$ cat config.mk
export PLATFORM = ihp-sg13g2
export DESIGN_NAME = pipeline_hazard_ctrl
export DESIGN_NICKNAME = d
export VERILOG_FILES = /design/src/rtl/pipeline_hazard_ctrl.sv
export SDC_FILE = /design/constraint.sdc
export NUM_CORES = 1
export LEC_CHECK = 0
export BUFFER_PORTS_ARGS = -buffer_cell sg13g2_buf_2
export CAP_MARGIN = 20
export CORE_UTILIZATION = 54
export CTS_CLUSTER_SIZE = 5
export DETAILED_ROUTE_END_ITERATION = 10
export PLACE_DENSITY = 0.84
export SLEW_MARGIN = 10
export SYNTH_ARGS = -nofsm -noshare
export SYNTH_HDL_FRONTEND = slang
export SYNTH_SLANG_ARGS = --single-unit
export TNS_END_PERCENT = 5
$ cat constraint.sdc
create_clock -name clk_i -period 2.1 [get_ports clk_i]
set_input_delay 0.105 -clock clk_i [delete_from_list [all_inputs] [get_ports clk_i]]
set_output_delay 0.105 -clock clk_i [all_outputs]
set_load 0.005 [all_outputs]
$ cat src/rtl/pipeline_hazard_ctrl.sv
// rtl/pipeline_hazard_ctrl.sv - stall/flush/freeze sequencer for the 5-stage pipeline
// Control outputs are combinational from state; counters and halted_o are registered.
module pipeline_hazard_ctrl #(
  parameter int MEM_TIMEOUT = 16,
  parameter int CNT_W       = 16
) (
  input  logic             clk_i,
  input  logic             rst_i,
  input  logic             start_i,
  input  logic             idex_memread_i,
  input  logic [4:0]       idex_rd_i,
  input  logic [4:0]       ifid_rs1_i,
  input  logic [4:0]       ifid_rs2_i,
  input  logic             branch_taken_i,
  input  logic             mem_req_i,
  input  logic             mem_ack_i,
  output logic             pc_write_o,
  output logic             ifid_write_o,
  output logic             ifid_flush_o,
  output logic             idex_noop_o,
  output logic             freeze_o,
  output logic             halted_o,
  output logic [CNT_W-1:0] stall_cnt_o,
  output logic [CNT_W-1:0] flush_cnt_o
);

  typedef enum logic [1:0] {S_IDLE, S_RUN, S_MEM_WAIT, S_HALT} state_t;

  localparam logic [7:0]       TIMEOUT = 8'(MEM_TIMEOUT);
  localparam logic [CNT_W-1:0] CNT_MAX = '1;
  localparam logic [CNT_W-1:0] CNT_ONE = {{(CNT_W-1){1'b0}}, 1'b1};

  state_t           state_q, state_d;
  logic [7:0]       wait_q, wait_d;
  logic             halted_q, halted_d;
  logic [CNT_W-1:0] stall_q, stall_d;
  logic [CNT_W-1:0] flush_q, flush_d;
  logic             load_use;
  logic             freeze_req;

  // x0 is hardwired to zero, so a load into it can never create a hazard
  assign load_use   = idex_memread_i && (idex_rd_i != 5'd0) &&
                      ((idex_rd_i == ifid_rs1_i) || (idex_rd_i == ifid_rs2_i));
  assign freeze_req = mem_req_i && !mem_ack_i;

  always_ff @(posedge clk_i) begin
    if (!rst_i) begin
      state_q  <= S_IDLE;
      wait_q   <= '0;
      halted_q <= 1'b0;
      stall_q  <= '0;
      flush_q  <= '0;
    end else begin
      state_q  <= state_d;
      wait_q   <= wait_d;
      halted_q <= halted_d;
      stall_q  <= stall_d;
      flush_q  <= flush_d;
    end
  end

  always_comb begin
    state_d = state_q;
    wait_d  = wait_q;
    case (state_q)
      S_IDLE: begin
        if (start_i) state_d = S_RUN;
      end
      S_RUN: begin
        if (freeze_req) begin
          state_d = S_MEM_WAIT;
          wait_d  = 8'd1;
        end else if (!start_i) begin
          state_d = S_IDLE;
        end
      end
      S_MEM_WAIT: begin
        if (mem_ack_i)              state_d = S_RUN;
        else if (wait_q == TIMEOUT) state_d = S_HALT;
        else                        wait_d  = wait_q + 8'd1;
      end
      default: state_d = S_HALT;
    endcase
  end

  // Freeze outranks load-use, which in turn suppresses a branch flush
  always_comb begin
    pc_write_o   = 1'b0;
    ifid_write_o = 1'b0;
    ifid_flush_o = 1'b0;
    idex_noop_o  = 1'b0;
    freeze_o     = 1'b0;
    case (state_q)
      S_RUN, S_MEM_WAIT: begin
        if ((state_q == S_RUN && freeze_req) || (state_q == S_MEM_WAIT && !mem_ack_i)) begin
          freeze_o = 1'b1;
        end else if (load_use) begin
          idex_noop_o = 1'b1;
        end else begin
          pc_write_o   = 1'b1;
          ifid_write_o = 1'b1;
          ifid_flush_o = branch_taken_i;
        end
      end
      default: idex_noop_o = 1'b1;
    endcase
  end

  always_comb begin
    stall_d  = stall_q;
    flush_d  = flush_q;
    halted_d = halted_q || (state_q == S_HALT);
    if ((state_q == S_RUN || state_q == S_MEM_WAIT) && !pc_write_o && stall_q != CNT_MAX)
      stall_d = stall_q + CNT_ONE;
    if (ifid_flush_o && flush_q != CNT_MAX)
      flush_d = flush_q + CNT_ONE;
  end

  assign halted_o    = halted_q;
  assign stall_cnt_o = stall_q;
  assign flush_cnt_o = flush_q;

endmodule

$ cat ihp-sg13g2_excerpts/config.mk
# Excerpt of ihp-sg13g2/config.mk
# The design's config.mk overrides what is set with ?=.
export DONT_USE_CELLS += \
sg13g2_lgcp_1 \
sg13g2_sighold \
sg13g2_slgcp_1 \
sg13g2_dfrbp_2
export IO_PLACER_V ?= Metal2
export IO_PLACER_H ?= Metal3
export MIN_ROUTING_LAYER    ?= Metal2
export MAX_ROUTING_LAYER    ?= Metal5
$ cat ihp-sg13g2_excerpts/tech.lef
# Excerpt of ihp-sg13g2/lef/sg13g2_tech.lef
LAYER Metal1
  TYPE ROUTING ;
  DIRECTION HORIZONTAL ;
  PITCH 0.42 ;
  WIDTH 0.16 ;
END Metal1
LAYER Metal2
  TYPE ROUTING ;
  DIRECTION VERTICAL ;
  PITCH 0.48 ;
  WIDTH 0.20 ;
END Metal2
LAYER Metal3
  TYPE ROUTING ;
  DIRECTION HORIZONTAL ;
  PITCH 0.42 ;
  WIDTH 0.20 ;
END Metal3
LAYER Metal4
  TYPE ROUTING ;
  DIRECTION VERTICAL ;
  PITCH 0.48 ;
  WIDTH 0.20 ;
END Metal4
LAYER Metal5
  TYPE ROUTING ;
  DIRECTION HORIZONTAL ;
  PITCH 0.42 ;
  WIDTH 0.20 ;
END Metal5
# Excerpt of ihp-sg13g2/lef/sg13g2_stdcell.lef
SITE CoreSite
  CLASS CORE ;
  SIZE 0.48 BY 3.78 ;
END CoreSite
$ cat ihp-sg13g2_excerpts/setRC.tcl
# Excerpt of ihp-sg13g2/setRC.tcl
# Resistance in kohm and capacitance in pF, per um of wire. Final timing uses extracted values instead.
set_layer_rc -layer Metal2 -resistance 2.53519E-03 -capacitance 1.69121E-04
set_layer_rc -layer Metal3 -resistance 1.54329E-03 -capacitance 1.82832E-04
set_layer_rc -layer Metal4 -resistance 6.31424E-04 -capacitance 1.66454E-04
set_layer_rc -layer Metal5 -resistance 6.84051E-04 -capacitance 8.57431E-05
set_wire_rc -signal -resistance 2.07259E-03 -capacitance 1.73072E-04
set_wire_rc -clock -resistance 2.48603E-03 -capacitance 1.44812E-04
$ cat ihp-sg13g2_excerpts/cells.lib
/* Parts of the Liberty data used for synthesis and timing (excerpt, values as in the source).
   Cells: for some kinds of gate, the type with the most total area after synthesis of run 1. It
   also covers part of the worst setup path after layout of run 1. Delay tables are given for some
   arcs of that path, cut to the rows and columns near its slews and loads. The other tables are
   samples, cut to their first index points. Other cells, attributes and tables are omitted. */
/* ihp-sg13g2/lib/sg13g2_stdcell_typ_1p20V_25C.lib */
library (sg13g2_stdcell_typ_1p20V_25C) {
  delay_model : table_lookup;
  capacitive_load_unit (1,pf);
  leakage_power_unit : "1pW";
  time_unit : "1ns";
  voltage_unit : "1V";
  nom_temperature : 25;
  nom_voltage : 1.2;
  operating_conditions (sg13g2_stdcell_typ_1p20V_25C) {
    process : 1;
    temperature : 25;
    voltage : 1.2;
  }
  power_lut_template (POWER_7x7ds1) {
    variable_1 : input_transition_time;
    variable_2 : total_output_net_capacitance;
  }
  lu_table_template (TIMING_DELAY_7x7ds1) {
    variable_1 : input_net_transition;
    variable_2 : total_output_net_capacitance;
  }
  power_lut_template (passive_POWER_7x1ds1) {
    variable_1 : input_transition_time;
  }
  cell (sg13g2_buf_1) {
    area : 7.2576;
    pin (X) {
      direction : "output";
      function : "A";
      timing () {
        related_pin : "A";
        timing_sense : positive_unate;
        timing_type : combinational;
        cell_fall (TIMING_DELAY_7x7ds1) {
          index_1 ("0.0186, 0.0966, 0.174, 0.3294");
          index_2 ("0.001, 0.0234, 0.039");
          values ( \
            "0.0526983, 0.107891, 0.142774", \
            "0.0854813, 0.142136, 0.177085", \
            "0.105421, 0.163464, 0.198522", \
            "0.132725, 0.194589, 0.229552" \
          );
        }
      }
    }
    pin (A) {
      direction : "input";
      capacitance : 0.00226339;
    }
  }
  cell (sg13g2_dfrbpq_1) {
    area : 48.9888;
    cell_leakage_power : 510.516;
    pin (Q) {
      direction : "output";
      function : "IQ";
      timing () {
        related_pin : "CLK";
        timing_sense : non_unate;
        timing_type : rising_edge;
        cell_rise (TIMING_DELAY_7x7ds1) {
          index_1 ("0.0186, 0.0966");
          index_2 ("0.0234, 0.039");
          values ( \
            "0.221556, 0.264872", \
            "0.259702, 0.303134" \
          );
        }
      }
    }
    pin (CLK) {
      direction : "input";
      capacitance : 0.00276968;
      internal_power () {
        rise_power (passive_POWER_7x1ds1) {
          index_1 ("0.0186, 0.0966, 0.174");
          values ( \
            "0.0110468, 0.0106605, 0.0106869" \
          );
        }
      }
    }
    pin (D) {
      direction : "input";
      capacitance : 0.00141962;
    }
    pin (RESET_B) {
      direction : "input";
      capacitance : 0.00508666;
    }
    ff (IQ,IQN) {
      clear : "RESET_B'";
      clocked_on : "CLK";
      next_state : "D";
    }
  }
  cell (sg13g2_inv_2) {
    area : 7.2576;
    pin (Y) {
      direction : "output";
      function : "!(A)";
      timing () {
        related_pin : "A";
        timing_sense : negative_unate;
        timing_type : combinational;
        cell_fall (TIMING_DELAY_7x7ds1) {
          index_1 ("0.0186, 0.0966, 0.174");
          index_2 ("0.001, 0.0468");
          values ( \
            "0.0173028, 0.0716669", \
            "0.0342181, 0.117249", \
            "0.0429622, 0.15119" \
          );
        }
      }
    }
    pin (A) {
      direction : "input";
      capacitance : 0.00567488;
    }
  }
  cell (sg13g2_nand2b_2) {
    area : 14.5152;
    pin (Y) {
      direction : "output";
      function : "!(!A_N*B)";
      timing () {
        related_pin : "A_N";
        timing_sense : positive_unate;
        timing_type : combinational;
        cell_rise (TIMING_DELAY_7x7ds1) {
          index_1 ("0.0186, 0.0966, 0.174, 0.3294");
          index_2 ("0.001, 0.0468, 0.078");
          values ( \
            "0.0679004, 0.13623, 0.179769", \
            "0.107314, 0.176272, 0.219833", \
            "0.133942, 0.204032, 0.247426", \
            "0.172589, 0.24539, 0.288625" \
          );
        }
      }
    }
    pin (A_N) {
      direction : "input";
      capacitance : 0.00219968;
    }
    pin (B) {
      direction : "input";
      capacitance : 0.00561566;
    }
  }
  cell (sg13g2_nor2_1) {
    area : 7.2576;
    cell_leakage_power : 82.9235;
    pin (Y) {
      direction : "output";
      function : "!(A+B)";
      internal_power () {
        related_pin : "B";
        rise_power (POWER_7x7ds1) {
          index_1 ("0.0186, 0.0966");
          index_2 ("0.001, 0.0234");
          values ( \
            "0.00214703, 0.00254861", \
            "0.00206685, 0.00230515" \
          );
        }
      }
    }
    pin (A) {
      direction : "input";
      capacitance : 0.00304068;
    }
    pin (B) {
      direction : "input";
      capacitance : 0.00291906;
    }
  }
  cell (sg13g2_o21ai_1) {
    area : 9.072;
    cell_leakage_power : 126.64;
    pin (Y) {
      direction : "output";
      function : "!((A1+A2)*B1)";
    }
    pin (A1) {
      direction : "input";
      capacitance : 0.00337155;
    }
    pin (A2) {
      direction : "input";
      capacitance : 0.0033406;
    }
    pin (B1) {
      direction : "input";
      capacitance : 0.00320963;
    }
  }
  cell (sg13g2_xor2_1) {
    area : 14.5152;
    cell_leakage_power : 184.817;
    pin (X) {
      direction : "output";
      function : "(A^B)";
    }
    pin (A) {
      direction : "input";
      capacitance : 0.00574527;
    }
    pin (B) {
      direction : "input";
      capacitance : 0.00513561;
    }
  }
}
# Cells and area after synthesis of run 1, for the excerpt's cell types

Cells by type:

| cell                          | count | area of all instances (µm²) |
|---|---|---|
| dfrbpq_1                      | 43    | 2106.5 |
| nor2_1                        | 41    | 297.6 |
| xor2_1                        | 14    | 203.2 |
| o21ai_1                       | 19    | 172.4 |
| buf_1                         | 6     | 43.5 |
| nand2b_2                      | 1     | 14.5 |
| inv_2                         | 1     | 7.3 |
| types not in the excerpt (26) | 172   | 1799.8 |
| total                         | 297   | 4644.8 |

# Worst setup path after layout of run 1, arc by arc

Extracted parasitics: loads include the wires, and delays are computed at the effective capacitance, not at the whole load.

Kind: register to register
Launch clock arrival: 0.2226 ns

Arcs:

| cell     | arc      | edge in and out | input wire delay (ns) | input transition (ns) | output load (pF) | arc delay (ns) | arrival at the output (ns) |
|---|---|---|---|---|---|---|---|
| dfrbpq_1 | CLK -> Q | rise -> rise    | 0.0000                | 0.0418                | 0.0333           | 0.2601         | 0.4826 |
| nand2b_2 | A_N -> Y | rise -> rise    | 0.0003                | 0.1404                | 0.0146           | 0.1430         | 0.6259 |
| a21o_1   | A2 -> X  | rise -> rise    | 0.0000                | 0.0546                | 0.0337           | 0.1995         | 0.8255 |
| inv_2    | A -> Y   | rise -> fall    | 0.0005                | 0.1448                | 0.0290           | 0.0998         | 0.9258 |
| nor2_1   | A -> Y   | fall -> rise    | 0.0002                | 0.0770                | 0.0046           | 0.0818         | 1.0078 |
| o21ai_1  | B1 -> Y  | rise -> fall    | 0.0000                | 0.0670                | 0.0188           | 0.1280         | 1.1358 |
| buf_1    | A -> X   | fall -> fall    | 0.0002                | 0.1393                | 0.0255           | 0.1584         | 1.2943 |
| buf_1    | A -> X   | fall -> fall    | 0.0003                | 0.0859                | 0.0148           | 0.1156         | 1.4102 |
| nor4_1   | B -> Y   | fall -> rise    | 0.0000                | 0.0550                | 0.0064           | 0.1865         | 1.5968 |
| mux2_1   | S -> X   | rise -> fall    | 0.0001                | 0.1658                | 0.0018           | 0.1933         | 1.7902 |

Arrival: 1.7902 ns
Required time: 2.2118 ns
Slack: 0.4216 ns

==> results of run 1 <==
==> registers in the layout (all words and copies together), names as in the netlist <==
signal	flops
stall_cnt_o	16
state_q	2
wait_q	8
halted_o	1
flush_cnt_o	16
==> placed cells by master, fill, tap and decap left out, drive strengths merged <==
master  Yosys  layout
buf        12      80
dfrbpq     43      43
tiehi       1      43
nor2       43      43
inv        25      30
o21ai      19      19
a21oi      16      16
nand2      15      15
xor2       14      14
nor3       14      14
xnor2      13      13
nor4       12      12
or3         9       9
and2        9       9
mux2        9       9
nand4       8       8
nand2b      6       6
nand3b      5       5
nand3       5       5
or4         4       4
a21o        3       3
or2         3       3
a221oi      3       3
nor2b       2       2
and4        2       2
a22oi       1       1
and3        1       1
==> cell type report <==
| type | count | area, µm² |
|---|---|---|
| clock buffer | 9 | 130.6 |
| clock inverter | 5 | 27.22 |
| fill | 435 | 2776 |
| inverter | 25 | 137.9 |
| multi-input combinational | 216 | 2248 |
| sequential | 43 | 2107 |
| tie | 43 | 312.1 |
| timing repair buffer | 71 | 622.3 |
==> critical path, cell delays in order, from the launching register on <==
cell and delay [ns]:
sg13g2_dfrbpq_1 0.26, sg13g2_nand2b_2 0.14, sg13g2_a21o_1 0.20, sg13g2_inv_2 0.10, sg13g2_nor2_1 0.08, sg13g2_o21ai_1 0.13, sg13g2_buf_1 0.16, sg13g2_buf_1 0.12
sg13g2_nor4_1 0.19, sg13g2_mux2_1 0.19
==> through the flow <==
stage | total power, mW | util | instances | cell area (µm²)
after CTS | 1.570 | 0.6680 | 412 | 5585
after global routing | 1.616 | 0.6680 | 412 | 5585
final | 1.560 | 0.6680 | 412 | 5585
after global placement | 1.225 | 0.6491 | 398 | 5427
after detailed placement | 1.229 | 0.6491 | 398 | 5427
after floorplan | 1.192 | - | 339 | 4950
==> final timing paths <==
check | end | cells after the start | slack (ns)
max | flush_cnt_o[3]$_SDFFE_PN0P_ | 9 | 0.42
min | state_q[0]$_SDFFE_PN0P_ | 3 | 0.08
max reg2reg | flush_cnt_o[3]$_SDFFE_PN0P_ | 9 | 0.42
min reg2reg | halted_o$_SDFF_PN0_ | 2 | 0.28
==> layer usage <==
layer	track usage	vias to the layer above	wire length, µm	share of wire
Metal1	-	1229	-	-
Metal2	0.2052	1022	4636	0.54
Metal3	0.1104	52	3658	0.43
Metal4	0	2	284	0.033
Metal5	0	-	7	0.00082
==> report_power, final <==
| part | internal, mW | switching, mW |
|---|---|---|
| combinational | 0.0398 | 0.0616 |
| sequential | 1.11 | 0.00433 |
| clock | 0.164 | 0.179 |
| total | 1.32 | 0.245 |
==> cell families (layout without fill, tap and decap cells) <==
| family | Yosys count | count (layout) | synth area share |
|---|---|---|---|
| simple gates | 138 | 138 | 0.2762 |
| other cells | 1 | 43 | 0.001563 |
| buf+inv | 37 | 110 | 0.06094 |
| flops | 43 | 43 | 0.4535 |
| compound gates | 42 | 42 | 0.08827 |
| xor+xnor | 27 | 27 | 0.08438 |
| mux | 9 | 9 | 0.03516 |
==> results, run 1 <==
- The flow ran to the end, and the final reports show no timing, DRC or antenna violations.
- Across all setup checks in the final design, the least slack found is 0.4216 ns.
- The total global routing track utilization is 0.07602.
- In this run the horizontal extent of the chip is 127.7 µm.
- At the worst endpoint, the arrival time is 1.79 ns.
- STA classifies the critical path endpoint as a register.
- The synthesized netlist contains 33 unique library cells.
- The worst min-delay path class is in -> reg.
- Routability-driven placement finished with a final weighted congestion of 0.5068.
- The total number of vias is 2,305.
- Setup repair after global routing left no endpoint under its margin.
- The most common flop cell mapped by yosys is sg13g2_dfrbpq_1.
- After floorplanning, the core was divided into 24 placement rows.
- The commonest cells after synthesis are 43 x sg13g2_dfrbpq_1, 41 x sg13g2_nor2_1, 24 x sg13g2_inv_1, 19 x sg13g2_o21ai_1, 16 x sg13g2_a21oi_1.
- In this run the remaining antenna-violating nets after routing total 0.
- Summed over all cells, the static leakage comes to 193.9 nW.
- The relative slew slack is 0.7916.
- CTS saw 43 sinks.
- The hold violation count in the final report is 0.
- The startpoint identified for the worst register-to-register timing path is state_q[0]$_SDFFE_PN0P_.
- The number of nets in the finished design is 431.
- Setup violations remaining at the end of the flow were counted as 0.
- The floorplan step defined a core boundary enclosing 8361 µm².
- In this run, post-CTS repair resized a total of 0 instances.
- The origin of the worst min-delay path is start_i.
- Across the placement rows, the number of tap cells is 0.
- STA classifies the critical path startpoint as a register.
- The smallest clock period supported by the final layout is computed as 1.678 ns.
- For this configuration, the core starts out at a cell density of 0.5556.
- The largest net degree at the start of global routing is 9.
- The critical path starts at state_q[0]$_SDFFE_PN0P_.
- Post-CTS timing repair inserted 0 buffers for setup.
- The required time of the critical path is 2.21 ns.
- The global-route wire length before repair is 13,670 µm.
- The height of the die is 127.7 µm.
- Dividing the detail-routed wire length by the instance count gives 20.84 µm.
- The clock skew is 0.003017 ns.
- The kind of critical path is reg -> reg.
- The number of synthesized register bits is 43.
- During I/O placement, the number of pins put on the boundary was 60.
- The clock passes through at most 2 buffers.
- The tree is rooted in a sg13g2_buf_4.
- The H-tree depth is 3.
- The share of synthesized area in the top cell type comes to 0.4535.
- The post-route fraction of the period consumed by the critical path is 0.7992.
- Across the run, the number of max-cap violations was 0.
- After detailed routing, the number of vias per cell comes to 5.595.
- The TritonCTS clock tree is done.
- The number of global-route vias before repair is 2,223.
- Input and output buffers added on the ports amount to 59.
- Averaged over all synthesized cells, the footprint is 15.64 µm².
- The achievable frequency is 595.8 MHz.
- The highest ir drop seen on vdd is 2.138 mV.
- Relative to the synthesized area, the layout overhead comes to 20.23%.
- The number of max-fanout violations in the final report is 0.
- The largest area contributor in the netlist is sg13g2_dfrbpq_1.
- The DRC marker count from the first detailed-route iteration is 113.
- For this run, the detailed router's first-pass iteration total came to 4.
- The ratio of total power to cell area is 279.3 nW/µm².
- The initial antenna violation count is 0.
- sg13g2_dfrbpq_1 is the most common cell in the netlist.
- Hold is met by 0.07826 ns.
- The number of pins with negative max-slew slack in the final report is 0.
- The area enclosed by the die boundary is 16,320 µm².
- The clock buffer count from CTS is 9.
- Along the worst path, the maximum fanout reaches 7.
- The summed negative setup slack over all endpoints is 0 ns.
- For this run the aggregate overflow at the end of global routing stands at 0.
- The number of buffers inserted for hold repair after clock tree synthesis is 0.
- The clock reaches the later pin of the worst-skew pair after 0.23 ns.
- After synthesis, the cell types taking the most area are sg13g2_dfrbpq_1 45%, sg13g2_nor2_1 6.4%, sg13g2_xor2_1 4.4%.
- The transition time at the pin with the least slew margin is 0.5225 ns.
- The number of remaining DRC errors is 0.
- After clock tree synthesis, the clock-pin slew on the worst setup and hold paths is 0.04 ns.
- The warning count from the yosys run is 1.
- The final layout contains routed wiring with a total length of 8586 µm.
- The half-perimeter wire length of the detailed placement result is 6989 µm.
- The setup slack after placement is 0.4518 ns.
- Of the cells placed in the final design, the portion with a size suffix greater than 1 is 0.1748.
- The number of antenna diodes in the final layout is 0.
- The sequential area share after synthesis is 0.4535.
- The synthesized area is 4645 µm².
- The gate count after technology mapping is 297.
No activity file was read; power rests on OpenSTA's default activity.
==> run 2: changes to the inputs <==
- ABC_AREA: unset -> 1
- clock period: 2.1 -> 1.7 ns (I/O delays scaled with it)
==> results, run 2 <==
- Status: complete, no violations (unchanged).
- Most instantiated cells after synthesis: 50 x sg13g2_nand2_1, 43 x sg13g2_dfrbpq_1, 37 x sg13g2_inv_1, 37 x sg13g2_nor2_1, 29 x sg13g2_a21oi_1 (was 43 x sg13g2_dfrbpq_1, 41 x sg13g2_nor2_1, 24 x sg13g2_inv_1, 19 x sg13g2_o21ai_1, 16 x sg13g2_a21oi_1).
- The startpoint type of the worst setup path is a register (unchanged).
- The TritonCTS clock tree is done (unchanged).
- The most common flop cell mapped by yosys is sg13g2_dfrbpq_1 (unchanged).
- The clock insertion delay at the later pin of the skew report is 0.22 ns (was 0.23 ns).
- The buffer cell driving the clock tree root is sg13g2_buf_4 (unchanged).
- The clock sink total is 43 (unchanged).
- The post-route minimum period is 1.665 ns (was 1.678 ns).
- The kind of cell adding the most delay to the critical path was simple AND/OR/NAND/NOR gates (unchanged).
- The floorplan row count is 23 (was 24).
- The fraction of layout cells with a size suffix above 1 is 0.2181 (was 0.1748).
- The initial cell density of the core is 0.5751 (was 0.5556).
- The number of synthesized register bits is 43 (unchanged).
- The H-tree depth is 3 (unchanged).
- The number of global-route vias before repair was 2,320 (was 2,223).
- The number of nets still failing antenna checks after routing is 0 (unchanged).
- The number of nets in the finished design is 473 (was 431).
- The clock skew was 0.005256 ns (was 0.003017 ns).
- The most frequent cell after synthesis is sg13g2_nand2_1 (was sg13g2_dfrbpq_1).
- The final total power came to 1.978 mW (was 1.560 mW).
- The master of the slowest instance on the critical path is sg13g2_dfrbpq_2 (was sg13g2_dfrbpq_1).
- The number of pins with negative max-slew slack in the final report was 0 (unchanged).
- The proportion of netlist area held by the largest area contributor came to 0.4620 (was 0.4535).
- The element type at the critical path end is a register (unchanged).
- The Metal4 track demand over resource is 0 (unchanged).
- The total global routing track utilization is 0.07319 (was 0.07602).
- Synth top area cells: sg13g2_dfrbpq_1 46%, sg13g2_nand2_1 8.0%, sg13g2_nor2_1 5.9% (was sg13g2_dfrbpq_1 45%, sg13g2_nor2_1 6.4%, sg13g2_xor2_1 4.4%).
- The post-route worst setup slack is 0.03477 ns (was 0.4216 ns).
- The achievable frequency came to 600.5 MHz (was 595.8 MHz).
- The via density per instance is 5.119 (was 5.595).
- The switching fraction of total power is 0.1653 (was 0.1568).
- The deepest clock path buffer count is 2 (unchanged).
- The largest net degree at the start of global routing was 9 (unchanged).
- The worst min-delay path class is in -> reg (unchanged).
- The number of buffers inserted for hold repair after clock tree synthesis is 0 (unchanged).
- The highest ir drop seen on vdd is 3.975 mV (was 2.138 mV).
- The total iterations of the first detailed-routing run is 4 (unchanged).
- The transition time at the pin with the least slew margin was 0.2080 ns (was 0.5225 ns).
- The internal power of the cells came to 1.651 mW (was 1.315 mW).
- The floorplan die width came to 126.9 µm (was 127.7 µm).
- The global-route Metal2 utilization is 0.2012 (was 0.2052).
- The hold violation count in the final report came to 0 (unchanged).
- RSZ-0062 raised after global routing: true (was false).
- The half-perimeter wire length of the detailed placement result is 6670 µm (was 6989 µm).
- The initial antenna violation count is 0 (unchanged).
- The clock buffer count from CTS is 9 (unchanged).
- The post-route fraction of the period consumed by the critical path is 0.9795 (was 0.7992).
- The leftover overflow at the end of global routing came to 0 (unchanged).
- The warning count from the yosys run came to 1 (unchanged).
- Crit-path cells: nand2_2, nor2b_2, nand2_2, nor2b_2, nand2_2, nor2_2, nand2_2, nor2_2, nand3_1, nor2b_2, nand4_1, buf_4, buf_8, nand3b_1, nand2_1, nor2_1 (was nand2b_2, a21o_1, inv_2, nor2_1, o21ai_1, buf_1, buf_1, nor4_1, mux2_1).
- The delay of the slowest cell on the worst path was 0.20 ns (was 0.26 ns).
- The relative slew slack is 0.9171 (was 0.7916).
- The mean routed wirelength per cell is 18.25 µm (was 20.84 µm).
- The dominant cell type by count on the critical path is sg13g2_nand2_2 (was sg13g2_buf_1).
- The summed negative setup slack over all endpoints was 0 ns (unchanged).
- The number of setup violations in the final report came to 0 (unchanged).
- The largest area contributor in the netlist is sg13g2_dfrbpq_1 (unchanged).
- The number of remaining DRC errors came to 0 (unchanged).
- The wire length reported by the detailed router came to 8286 µm (was 8586 µm).
- The synthesized area is 4560 µm² (was 4645 µm²).
- The area of all placed cells without fillers came to 5688 µm² (was 5585 µm²).
- The tapcell count came to 0 (unchanged).
- The I/O pin total is 60 (unchanged).
- The leakage power summed over all cells is 166.8 nW (was 193.9 nW).
- The kind of critical path was reg -> reg (unchanged).
- The height of the die is 126.9 µm (was 127.7 µm).
- The relative contribution of combinational cells to total power is 0.077 (was 0.065).
- The proportion of power drawn by the clock network is 0.218 (was 0.220).
- The setup slack after placement came to 0.02987 ns (was 0.4518 ns).
- The most used routing layer is Metal2 (unchanged).
- The required time of the critical path came to 1.81 ns (was 2.21 ns).
- The gate count after technology mapping is 320 (was 297).
- The maximum fanout count along the critical path came to 8 (was 7).
- The proportion of power drawn by flip-flops and latches is 0.704 (was 0.715).
- The buffer and inverter count on the worst path is 2 (was 3).
- The switching power came to 0.3270 mW (was 0.2445 mW).
- The commonest non-fill, non-tap cell in the layout is sg13g2_buf_2 (unchanged).
- The area growth from synthesis to layout is 24.75% (was 20.23%).
- The total core area came to 7929 µm² (was 8361 µm²).
- The area enclosed by the die boundary was 16,100 µm² (was 16,320 µm²).
- The arrival time of the worst setup path is 1.77 ns (was 1.79 ns).
- The total number of vias is 2,324 (was 2,305).
- The antenna diode instance count was 0 (unchanged).
- The ratio of total power to cell area was 347.8 nW/µm² (was 279.3 nW/µm²).
- The register clock-pin slew on the reported worst setup and hold paths is 0.05 ns (was 0.04 ns).
- The number of max-fanout violations in the final report is 0 (unchanged).
- The mean post-synth cell area came to 14.25 µm² (was 15.64 µm²).
- The count of fill cells added during filler insertion is 379 (was 435).
- The number of buffers added on ports is 59 (unchanged).
- The sequential area share after synthesis is 0.4620 (was 0.4535).
- Commonest cells after routing, fill and taps aside: 62 x sg13g2_buf_2, 49 x sg13g2_nand2_1, 43 x sg13g2_tiehi (was 59 x sg13g2_buf_2, 43 x sg13g2_dfrbpq_1, 43 x sg13g2_tiehi).
- The instance area after placement is 5418 µm² (was 5427 µm²).
- The global-route track usage on Metal3 is 0.1035 (was 0.1104).
- The DRC marker count from the first detailed-route iteration came to 102 (was 113).
- The global placement routability congestion is 0.4928 (was 0.5068).
- The global-route wire length before repair is 13,340 µm (was 13,670 µm).
- The number of max-cap violations was 0 (unchanged).
- The number of distinct library cells after synthesis is 27 (was 33).
==> run 2: stage by stage <==
stage	hold WS, ns	cells	utilization
after floorplan	0.2297	362	-
after global placement	0.2873	431	0.6833
after detailed placement	0.2896	431	0.6833
after CTS	0.06819	445	0.7032
after global routing	0.08500	454	0.7174
final	0.08743	454	0.7174
==> run 2: cell type report <==
cell class                      count  area [µm²]  share of cell area
Multi-Input combinational cell    228        2121              0.3729
Sequential cell                    43        2114              0.3716
Timing Repair Buffer               87       767.5              0.1349
Tie cell                           43       312.1             0.05486
Inverter                           39       215.9             0.03796
Clock buffer                        9       130.6             0.02297
Clock inverter                      5       27.22            0.004785
==> run 2: power groups by stage <==
stage / Combinational [mW] / Clock [mW] / Sequential, mW
2_1_floorplan: 0.0892 / 0 / 1.41
3_3_place_gp: 0.144 / 0 / 1.41
3_5_place_dp: 0.148 / 0 / 1.41
4_1_cts: 0.149 / 0.446 / 1.39
5_1_grt: 0.173 / 0.486 / 1.39
6_report: 0.153 / 0.432 / 1.39
==> run 2: cells by family (layout without fill, tap and decap cells) <==
group,Yosys count,after routing,share of synthesized area
xor+xnor,20,20,0.06367
other cells,1,43,0.001592
flops,43,43,0.4620
compound gates,40,40,0.08078
simple gates,168,168,0.3168
buf+inv,48,140,0.07521
==> run 2: metal layers <==
metal	part of all wire	wire [µm]
Metal5	0	0
Metal4	0.038	318
Metal3	0.39	3196
Metal2	0.58	4772
==> run 2: final timing paths <==
kind                                 endpoint  slack [ns]                        start  cells past startpoint
setup reg to reg  flush_cnt_o[1]$_SDFFE_PN0P_        0.03  flush_cnt_o[0]$_SDFFE_PN0P_                     16
hold reg to reg           halted_o$_SDFF_PN0_        0.30          halted_o$_SDFF_PN0_                      2
setup / recovery  flush_cnt_o[1]$_SDFFE_PN0P_        0.03  flush_cnt_o[0]$_SDFFE_PN0P_                     16
hold / removal            halted_o$_SDFF_PN0_        0.09                        rst_i                      3
==> run 2: repair_timing <==
item / 4_1_cts / 5_1_grt
endpoints found under the setup margin: 0 / 29
gates resized for setup: 0 / 13
setup buffers: 0 / 9
==> run 2: worst reg2reg max path, stage delays in order, from the launching register on <==
cell	delay [ns]
sg13g2_dfrbpq_2	0.20
sg13g2_nand2_2	0.06
sg13g2_nor2b_2	0.07
sg13g2_nand2_2	0.07
sg13g2_nor2b_2	0.07
sg13g2_nand2_2	0.05
sg13g2_nor2_2	0.07
sg13g2_nand2_2	0.07
sg13g2_nor2_2	0.09
sg13g2_nand3_1	0.12
sg13g2_nor2b_2	0.08
sg13g2_nand4_1	0.20
sg13g2_buf_4	0.16
sg13g2_buf_8	0.08
sg13g2_nand3b_1	0.05
sg13g2_nand2_1	0.06
sg13g2_nor2_1	0.05
